**config.mk**
```make
export PLATFORM = asap7
export DESIGN_NAME = sound_sequencer
export DESIGN_NICKNAME = d
export VERILOG_FILES = /design/src/rtl/sound_pkg.sv /design/src/rtl/sound_sequencer_rise_detect.sv /design/src/rtl/sound_sequencer.sv
export SDC_FILE = /design/constraint.sdc
export NUM_CORES = 1
export LEC_CHECK = 0
export ABC_CLOCK_PERIOD_IN_PS = 570
export BUFFER_PORTS_ARGS = -buffer_cell BUFx4_ASAP7_75t_R
export CORE_MARGIN = 1
export CORE_UTILIZATION = 53
export CORNER = WC
export CTS_BUF_LIST = BUFx8_ASAP7_75t_R
export CTS_CLUSTER_DIAMETER = 50
export DETAILED_ROUTE_END_ITERATION = 16
export GPL_TIMING_DRIVEN = 0
export PLACE_DENSITY = 0.78
export RECOVER_POWER = 50
export SYNTH_ARGS = -nofsm -noshare
export SYNTH_HDL_FRONTEND = slang
export SYNTH_SLANG_ARGS = --single-unit
```
**constraint.sdc**
```tcl
# times in ps, capacitances in fF
create_clock -name clk -period 570 [get_ports clk]
set_input_delay 28.5 -clock clk [delete_from_list [all_inputs] [get_ports clk]]
set_output_delay 28.5 -clock clk [all_outputs]
set_load 1 [all_outputs]
```
**src/rtl/sound_pkg.sv**
```systemverilog
// Shared types, note tables and helpers for the speaker sound sequencer.
// Frequencies are in Hz as consumed by the tone generator.
package sound_pkg;

  typedef enum logic [1:0] {
    IDLE,
    NOTE,
    GAP
  } state_t;

  typedef enum logic {
    SEQ_FOOD,
    SEQ_OVER
  } seq_t;

  localparam int FOOD_LEN = 3;
  localparam int OVER_LEN = 4;

  localparam logic [31:0] FOOD_NOTES [FOOD_LEN] = '{
    32'd523, 32'd659, 32'd784
  };

  localparam logic [31:0] OVER_NOTES [OVER_LEN] = '{
    32'd392, 32'd330, 32'd262, 32'd196
  };

  function automatic logic [1:0] last_idx(seq_t s);
    return (s == SEQ_OVER) ? 2'(OVER_LEN - 1)
                           : 2'(FOOD_LEN - 1);
  endfunction

  function automatic logic [31:0] note_hz(
    seq_t       s,
    logic [1:0] i
  );
    logic [31:0] hz;
    hz = '0;
    if (s == SEQ_OVER) begin
      hz = OVER_NOTES[i];
    end else if (i < 2'(FOOD_LEN)) begin
      hz = FOOD_NOTES[i];
    end
    return hz;
  endfunction

endpackage

```
**src/rtl/sound_sequencer_rise_detect.sv**
```systemverilog
// One-bit rising-edge detector; the history bit resets high so a level
// already asserted at reset release is not mistaken for a new event.
module rise_detect (
  input  logic clk,
  input  logic reset,
  input  logic d,
  output logic rise
);

  logic prev_q;
  logic prev_d;

  always_comb begin
    prev_d = d;
  end

  always_ff @(posedge clk) begin
    if (reset) begin
      prev_q <= 1'b1;
    end else begin
      prev_q <= prev_d;
    end
  end

  assign rise = d & ~prev_q;

endmodule

```
**src/rtl/sound_sequencer.sv**
```systemverilog
// Arbitrates food/game-over sound requests and steps the tone generator
// through the chosen jingle with timed notes and silent gaps.
module sound_sequencer
  import sound_pkg::*;
#(
  parameter int NOTE_CYCLES = 5_000_000,
  parameter int GAP_CYCLES  = 1_000_000
) (
  input  logic        clk,
  input  logic        reset,
  input  logic        food_eaten,
  input  logic        game_over,
  output logic [31:0] freq,
  output logic        tone_on,
  output logic        busy,
  output logic        done
);

  localparam logic [31:0] NOTE_LAST = 32'(NOTE_CYCLES - 1);
  localparam logic [31:0] GAP_LAST  = 32'(GAP_CYCLES - 1);

  logic food_rise;
  logic over_rise;

  rise_detect u_food_rise (
    .clk   (clk),
    .reset (reset),
    .d     (food_eaten),
    .rise  (food_rise)
  );

  rise_detect u_over_rise (
    .clk   (clk),
    .reset (reset),
    .d     (game_over),
    .rise  (over_rise)
  );

  state_t      state_q, state_d;
  seq_t        seq_q, seq_d;
  logic [1:0]  idx_q, idx_d;
  logic [31:0] cnt_q, cnt_d;
  logic [31:0] freq_q, freq_d;
  logic        tone_q, tone_d;
  logic        busy_q, busy_d;
  logic        done_q, done_d;

  logic start_over;
  logic start_food;
  logic over_busy;

  // game_over always wins; food cannot interrupt the game-over jingle
  always_comb begin
    over_busy  = (state_q != IDLE) && (seq_q == SEQ_OVER);
    start_over = over_rise;
    start_food = food_rise & ~over_rise & ~over_busy;
  end

  always_comb begin
    state_d = state_q;
    seq_d   = seq_q;
    idx_d   = idx_q;
    cnt_d   = cnt_q;
    done_d  = 1'b0;
    unique case (1'b1)
      start_over: begin
        state_d = NOTE;
        seq_d   = SEQ_OVER;
        idx_d   = '0;
        cnt_d   = '0;
      end
      start_food: begin
        state_d = NOTE;
        seq_d   = SEQ_FOOD;
        idx_d   = '0;
        cnt_d   = '0;
      end
      default: begin
        unique case (state_q)
          NOTE: begin
            if (cnt_q == NOTE_LAST) begin
              state_d = GAP;
              cnt_d   = '0;
            end else begin
              cnt_d = cnt_q + 32'd1;
            end
          end
          GAP: begin
            if (cnt_q == GAP_LAST) begin
              cnt_d = '0;
              if (idx_q == last_idx(seq_q)) begin
                state_d = IDLE;
                idx_d   = '0;
                done_d  = 1'b1;
              end else begin
                state_d = NOTE;
                idx_d   = idx_q + 2'd1;
              end
            end else begin
              cnt_d = cnt_q + 32'd1;
            end
          end
          default: begin
            state_d = IDLE;
          end
        endcase
      end
    endcase
  end

  // outputs are derived from the next state so they align with it
  always_comb begin
    tone_d = (state_d == NOTE);
    busy_d = (state_d != IDLE);
    freq_d = tone_d ? note_hz(seq_d, idx_d) : '0;
  end

  always_ff @(posedge clk) begin
    if (reset) begin
      state_q <= IDLE;
      seq_q   <= SEQ_FOOD;
      idx_q   <= '0;
      cnt_q   <= '0;
      freq_q  <= '0;
      tone_q  <= 1'b0;
      busy_q  <= 1'b0;
      done_q  <= 1'b0;
    end else begin
      state_q <= state_d;
      seq_q   <= seq_d;
      idx_q   <= idx_d;
      cnt_q   <= cnt_d;
      freq_q  <= freq_d;
      tone_q  <= tone_d;
      busy_q  <= busy_d;
      done_q  <= done_d;
    end
  end

  assign freq    = freq_q;
  assign tone_on = tone_q;
  assign busy    = busy_q;
  assign done    = done_q;

endmodule

```
==> run summary, run 1 <==
CTS tree = done
Max Cap Violations = 0
M2 track demand over resource = 14.46%
Critical path class = reg -> reg
Sequential-to-total area share from yosys stat = 40.97%
Core area = 66.05 um^2
Row cnt = 30
RSZ-0062 raised after global routing = yes
Slew Limit Fails = 0
Worst hold slack = 9.467 ps
Crit share post-route = 98.48%
Bufs on Longest Clock Path = 2
Critical Path AT = 613 ps
Crit path time final = 561.3 ps
LEAKAGE = 0.5824 uW
Hold Fails Final Rpt = 0
WL M2 = 220 um
Pwr dens = 3483 mW/mm^2
Hold crit path type = in -> reg
Final Util = 63.27%
Area of the multi-input gates = 17.95 um^2
WP data required = 622 ps
Setup WS pre-CTS = -38.28 ps
Via count = 2,309
Most frequent cells after synthesis = 50 x DFFHQNx1, 30 x BUFx2, 27 x AND3x1, 23 x INVx1, 17 x XOR2x2
Mean Syn Cell Area = 0.1294 um^2
Clock transition at path regs = 27 ps
VDD IR max = 1046 uV
N_diodes = 0
CP Max Fanout = 5
Initial Utilization = 53.89%
Post-Place Cells = 372
CP Capture Type = flip-flop
Detailed Place HPWL = 410 um
Outcome = finished, final reports clean
Number of CTS-inserted buffers = 5
Busiest grt layer = M2
Root buffer cell = BUFx8
Ys Warns = 1
Pin count of the biggest net entering global routing = 14
Die Wd = 10.19 um
Detail Route Antenna Nets = 0
Final wirelength = 556 um
M3 GRT Util = 13.62%
Vias per inst = 5.921
Routed wire length per instance = 1.426 um
Synth area leaders = DFFHQNx1 41%, XOR2x2 7.7%, AND3x1 6.6%
GPL Wtd Cong = 0.5260
# DRC = 0
M4 Track Usage GR = 2.460%
Fraction of layout cells with a size suffix above 1 = 37.27%
Register Area = 14.58 um^2
Max frequency = 1.782 GHz
Top-count cell post-synth = DFFHQNx1
Skew-Pair Late Insertion Delay = 70 ps
1st-pass router iterations = 2
Grt total ovfl = 0
Routed wl M4 = 39 um
H-tree depth = 2
First-pass GRT wire length = 902 um
Top_reg_cell synth = DFFHQNx1
Clock sinks = 50
WL M3 = 268 um
Final setup vio count = 0
Cell Count, Final, Fillers Out = 390
Post-synthesis register bit count = 50
Global-route usage over all layers = 6.809%
Share of the synthesized area in the top cell type = 40.97%
Cell variety after synth = 26
Vias in the first global route = 2,178
Cells after Synth = 275
Total power = 145.5 uW
Post-layout nets = 334
Drt first-iter violations = 73
Layout Skew = 4.857 ps
Setup ws final = 8.688 ps
Mapped Area = 35.59 um^2
Die Y = 10.19 um
Async S/R FF share, synth = 0%
Slew of the pin with the lowest slew margin = 99.13 ps
Critical Path Start Type = flip-flop
Fill count = 389
Die area = 103.9 um^2
Synth-to-Final Area Change = 17.41%
I/O Buffers = 15
Rel. slew slack = 69.02%
Yosys top cell by area = DFFHQNx1
Top-level I/O count = 39
## final timing paths
check	from	endpoint	slack, ps	cells after the start
max	cnt_q[3]	cnt_q[15]	9	8
max reg2reg	cnt_q[3]	cnt_q[15]	9	8
min	food_eaten	u_food_rise.prev_q	9	2
min reg2reg	cnt_q[1]	cnt_q[1]	98	2
## cells by family (layout without fill, tap and decap cells)
logic type | after synthesis | after routing | synth area share, %
AND/OR/NAND/NOR | 121 | 121 | 31.34
buffers and inverters | 53 | 86 | 8.972
flip-flops | 50 | 50 | 40.97
AO/OA/AOI/OAI | 30 | 30 | 9.545
XOR/XNOR | 20 | 20 | 9.054
other | 1 | 23 | 0.1229
## worst max-delay path: stages, from the launching register on
cell and delay [ps]:
DFFHQNx1 93, OR4x1 75, BUFx3 36, OR4x1 73, OR4x1 81, OR3x1 61
OR2x2 44, XOR2x2 50, AND2x2 28
## power breakdown
group / total, uW / switching, uW / leakage, uW / internal, uW
clock: 48.3 / 24.3 / 0.0172 / 23.9
combinational: 13.0 / 6.17 / 0.437 / 6.41
sequential: 84.2 / 0.714 / 0.129 / 83.4
total: 146 / 31.2 / 0.582 / 114
## area by class of cell
class,count,area share [%]
Multi-Input combinational cell,171,42.95
Sequential cell,50,34.89
Timing Repair Buffer,26,5.618
Buffer,30,5.234
Tap cell,60,4.187
Inverter,23,2.408
Tie cell,23,2.408
Clock buffer,5,2.094
Clock inverter,2,0.2094
## flip-flops by register name, indices dropped and copies added, names as in the netlist
| signal | count |
|---|---|
| done | 1 |
| tone_on | 1 |
| u_over_rise.prev_q | 1 |
| freq | 9 |
| cnt_q | 32 |
| busy | 1 |
| seq_q | 1 |
| state_q | 1 |
| idx_q | 2 |
| u_food_rise.prev_q | 1 |
## layer usage
metal  part of all wire (%)  vias to the layer above
M7                        0                        -
M6                        0                        0
M5                      4.9                        0
M4                      7.0                       27
M3                       48                       75
M2                       40                     1224
M1                        -                      983
## stage by stage
| step | TNS [ps] | instance area (um^2) |
|---|---|---|
| detailed placement | -38.83 | 39.83 |
| global placement | -33.33 | 39.83 |
| CTS | 0 | 41.01 |
| global route | -1.834 | 41.79 |
| floorplan | -3.939 | 36.55 |
| finish | 0 | 41.79 |
## what timing repair did
| action | CTS | global route |
|---|---|---|
| hold buffers | 1 | 0 |
| endpoints found under the setup margin | 1 | 4 |
| resized for setup | 0 | 1 |
| pin swaps | 1 | 5 |
| endpoints found under the hold margin | 1 | 0 |
| setup buffers | 2 | 8 |
## layout by cell type, fill, tap and decap left out, drive strengths merged
master and instances:
AND2 17, AND3 27, AND4 5, AND5 1
AO21 8, AO31 1, AOI21 3, BUF 61
DFFHQN 50, INV 25, NAND2 16, NAND3 1
NOR2 10, OA21 6, OA211 3, OA31 1
OAI21 8, OR2 14, OR3 11, OR4 15
OR5 4, TIELO 23, XNOR2 3, XOR2 17
Power figures use the tool's default switching activity.
==> inputs of run 2 (changes only) <==
Settings changed: CTS_CLUSTER_SIZE set to 16, RECOVER_POWER 50 to not set, REMOVE_ABC_BUFFERS set to 1.
==> run 2 against run 1 <==
Compared with the run above:
- worst hold slack worse by 3.2 ps
- worst setup slack better by 8.3 ps
- clock power up 13%
- core utilization down 2.2 points
- clock skew down 0.59 ps
- count of clock-buffer cells in the layout unchanged
- fmax up 1.5%
==> run summary, run 2 (synthesis results as in run 1) <==
Critical Path Start Type = flip-flop
Vias per inst = 5.926
Layout Skew = 4.267 ps
Hold crit path type = in -> reg
Die area = 103.9 um^2
Worst hold slack = 6.306 ps
Vias in the first global route = 2,016
Crit path time final = 553.0 ps
Root buffer cell = BUFx8
LEAKAGE = 0.5329 uW
1st-pass router iterations = 3
Row cnt = 30
WP data required = 620 ps
CTS tree = done
Clock sinks = 50
Clock transition at path regs = 28 ps
Final setup vio count = 0
Final wirelength = 499 um
Critical Path AT = 604 ps
Max Cap Violations = 0
Top-level I/O count = 39
Fraction of layout cells with a size suffix above 1 = 32.68%
Slew of the pin with the lowest slew margin = 157.5 ps
Die Wd = 10.19 um
CP Max Fanout = 5
Post_cts resized = 0
CP Capture Type = flip-flop
Via count = 2,169
Pin count of the biggest net entering global routing = 30
H-tree depth = 2
Critical path class = reg -> reg
Die Y = 10.19 um
Post-layout nets = 309
VDD IR max = 1514 uV
Detail Route Antenna Nets = 0
Global-route usage over all layers = 6.214%
Drt first-iter violations = 55
Rel. slew slack = 50.80%
First-pass GRT wire length = 839 um
Synth-to-Final Area Change = 13.35%
GPL Wtd Cong = 0.5353
Initial Utilization = 53.89%
Number of CTS-inserted buffers = 5
Pwr dens = 3720 mW/mm^2
Hold Fails Final Rpt = 0
I/O Buffers = 15
Slew Limit Fails = 0
RSZ-0062 raised after global routing = no
Most frequent cells in the layout = 50 x DFFHQNx1, 27 x AND3x1, 23 x INVx1, 23 x TIELOx1, 17 x XOR2x2
Max frequency = 1.808 GHz
Detailed Place HPWL = 359.7 um
Outcome = finished, final reports clean
Crit share post-route = 97.02%
Setup ws final = 16.98 ps
Most flops, register = cnt_q
Core area = 66.05 um^2
Bufs on Longest Clock Path = 2
N_diodes = 0
Skew-Pair Late Insertion Delay = 71 ps
# DRC = 0
Most common cell after layout, fill and taps aside = DFFHQNx1
Grt total ovfl = 0
Setup WS pre-CTS = -31.63 ps
Max FFs per register = 32
Routed wire length per instance = 1.363 um
run 2: through the flow:
step	util [%]	total power, uW	std cells	area, um^2	setup TNS [ps]
4_1_cts	59.54	149.8	354	39.32	0
3_3_place_gp	57.00	96.92	342	37.65	-30.04
6_report	61.08	150.1	366	40.34	0
2_1_floorplan	-	94.06	267	34.37	-5.771
5_1_grt	61.08	154.4	366	40.34	0
3_5_place_dp	57.00	96.99	342	37.65	-31.63
run 2: metal layers:
layer	track usage [%]	routed length, um	share of wire [%]	vias up
M5	2.351	21	4.2	0
M7	0	0	0	-
M1	-	-	-	934
M2	13.19	199	40	1139
M3	12.41	235	47	74
M6	0	0	0	0
M4	2.379	42	8.4	22
run 2: path summary, 6_finish.rpt:
kind | start | endpoint | slack [ps] | cells after the start
worst max-delay path | cnt_q[3] | cnt_q[22] | 17 | 8
worst min-delay path | food_eaten | u_food_rise.prev_q | 6 | 2
worst max register to register | cnt_q[3] | cnt_q[22] | 17 | 8
worst min register to register | cnt_q[1] | cnt_q[1] | 99 | 2
run 2: worst max-delay path: stages (launching register included):
cell and delay [ps]:
DFFHQNx1 89, OR4x1 77, OR5x1 74, BUFx2 45, OR2x2 42, OR3x1 60, OR5x1 85, NAND2x1 21
AND3x1 40
run 2: what timing repair did:
item,4_1_cts,5_1_grt
pin swaps,2,1
setup buffers,3,10
hold buffers,1,0
setup endpoints to repair,1,2
endpoints found under the hold margin,1,0
run 2: area by class of cell:
type / count / area [um^2]
clock buffer: 5 / 0.8748
fill: 348 / 25.70
sequential: 50 / 14.58
multi-input combinational: 171 / 17.77
inverter: 23 / 1.006
clock inverter: 3 / 0.5103
tap: 60 / 1.750
timing repair buffer: 31 / 2.843
tie: 23 / 1.006
run 2: where the power goes:
part	switching (uW)	internal [uW]
Combinational	5.60	5.19
Sequential	0.700	83.3
Clock	28.6	26.1
Total	35.0	115
==> inputs of run 3 (changes only) <==
Settings changed: PLACE_DENSITY 0.78 to not set, PLACE_DENSITY_LB_ADDON set to 0.12.
==> run 3 against run 2 <==
Compared with the run above:
- core utilization is 1.5 points lower
- worst setup slack improved by 1.3 ps
- via count increased by 1.8%
- non-clock buffer count down 9
- die area unchanged
- clock skew shrank 0.39 ps
- sequential share of layout area up 0.90 points
- highest routed layer unchanged
==> run summary, run 3 (synthesis results as in run 1) <==
Outcome = finished, final reports clean
Pwr dens = 3735 mW/mm^2
Vias per inst = 6.223
Number of CTS-inserted buffers = 5
Placed cell areas = 37.65 um^2
Cell-by-cell trace of the critical path = OR4x1 -> OR5x1 -> OR4x1 -> OR5x1 -> OR2x2 -> XOR2x2 -> AND2x4
H-tree depth = 2
Clock share of power = 35.3%
Post-Place Cells = 342
Worst Reg-to-Reg Cells = 7
Slew of the pin with the lowest slew margin = 150.3 ps
Final Util = 59.60%
LEAKAGE = 0.5195 uW
Critical path class = reg -> reg
Via count = 2,209
Die Wd = 10.19 um
Hold crit path type = in -> reg
Hold depth = 2
Vias in the first global route = 2,074
Root buffer cell = BUFx8
CP Max Fanout = 4
Clock transition at path regs = 25 ps
Seq pwr share = 57.3%
Bufs on Longest Clock Path = 2
Detailed Place HPWL = 372.7 um
Grt total ovfl = 0
Total power = 147.0 uW
CP peak stage delay = 95 ps
P_int = 116.4 uW
Max Cap Violations = 0
Drt first-iter violations = 32
1st-pass router iterations = 3
Die area = 103.9 um^2
Die Y = 10.19 um
# DRC = 0
Hold Fails Final Rpt = 0
Clock sinks = 50
Psw = 30.15 uW
Layout Skew = 3.876 ps
Critical path buffers and inverters = 0
Cell Count, Final, Fillers Out = 355
Final wirelength = 522 um
Max FFs per register = 32
CP Depth = 7
Final setup vio count = 0
Routed wire length per instance = 1.470 um
Top-level I/O count = 39
Fin area = 39.37 um^2
Critical Path AT = 604 ps
RSZ-0062 raised after global routing = no
CP Capture Type = flip-flop
Crit share post-route = 96.80%
Row cnt = 30
Max frequency = 1.812 GHz
Slowest CP cell = DFFHQNx1
VDD IR max = 1187 uV
Initial Utilization = 53.89%
Pin count of the biggest net entering global routing = 30
GPL Wtd Cong = 0.5335
WP data required = 622 ps
Logic pwr share = 7.4%
Detail Route Antenna Nets = 0
Rel. slew slack = 53.04%
Critical Path Start Type = flip-flop
Crit path time final = 551.7 ps
I/O Buffers = 15
Fill count = 342
Most frequent cells in the layout = 50 x DFFHQNx1, 27 x AND3x1, 23 x INVx1, 23 x TIELOx1, 17 x XOR2x2
Fraction of layout cells with a size suffix above 1 = 30.17%
Post_cts resized = 0
Area of the multi-input gates = 17.77 um^2
Skew-Pair Late Insertion Delay = 69 ps
Synth-to-Final Area Change = 10.61%
First-pass GRT wire length = 857 um
Post-layout nets = 300
Register Area = 14.58 um^2
Core area = 66.05 um^2
N_diodes = 0
Global-route usage over all layers = 6.460%
CP top delay family = simple AND/OR/NAND/NOR gates
Most flops, register = cnt_q
Worst hold slack = 9.344 ps
CTS tree = done
Switching share of power = 20.51%
Most common cell after layout, fill and taps aside = DFFHQNx1
Slew Limit Fails = 0
[run 3: cell types whose count changed in the layout (fill, tap and decap cells not counted)]
cell	change
BUFx8	+1
INVx4	-1
CKINVDCx6p67	-1
BUFx3	+1
INVx3	-1
BUFx2	-10
[run 3: repair_timing]
action | in CTS | in global routing
pin swaps | 2 | 1
hold endpoints to repair | 1 | 0
setup buffers | 3 | 1
setup endpoints to repair | 1 | 1
hold buffers | 1 | 0
[run 3: final cells by class]
class | instances | area share, %
Inverter | 23 | 2.556
Timing Repair Buffer | 22 | 5.593
Tap cell | 60 | 4.444
Multi-Input combinational cell | 171 | 45.15
Sequential cell | 50 | 37.04
Clock buffer | 6 | 2.667
Tie cell | 23 | 2.556
[run 3: power groups by stage]
stage	clock network (uW)	logic [uW]	registers, uW
after floorplan	0	7.02	87.0
after global placement	0	9.95	87.1
after detailed placement	0	9.94	87.1
after CTS	52.9	10.1	84.2
after global routing	54.6	11.6	84.3
final	51.9	10.9	84.2
[run 3: layer usage]
layer	share of wire (%)	wire [um]	track usage (%)	vias up
M7	0	0	0	-
M6	0	0	0	0
M5	4.4	23	2.477	0
M4	7.5	39	2.419	30
M3	48	249	12.97	96
M2	40	209	13.64	1169
M1	-	-	-	914
[run 3: worst paths after layout]
check	start	to	slack, ps
worst min register to register	cnt_q[1]	cnt_q[1]	98
worst max-delay path	cnt_q[3]	cnt_q[31]	18
worst max register to register	cnt_q[3]	cnt_q[31]	18
worst min-delay path	food_eaten	u_food_rise.prev_q	9
[run 3: worst reg2reg max path, stage by stage, from the launching register on]
cell and delay (ps):
DFFHQNx1 95, OR4x1 80, OR5x1 76, OR4x1 69, OR5x1 90, OR2x2 48
XOR2x2 52, AND2x4 26
[run 3: metrics by stage]
step | TNS (ps) | setup slack [ps]
after global placement | -36.01 | -36.01
after floorplan | -5.771 | -5.771
after CTS | 0 | 11.94
after detailed placement | -37.70 | -37.70
final | 0 | 18.26
after global routing | 0 | 0.6555
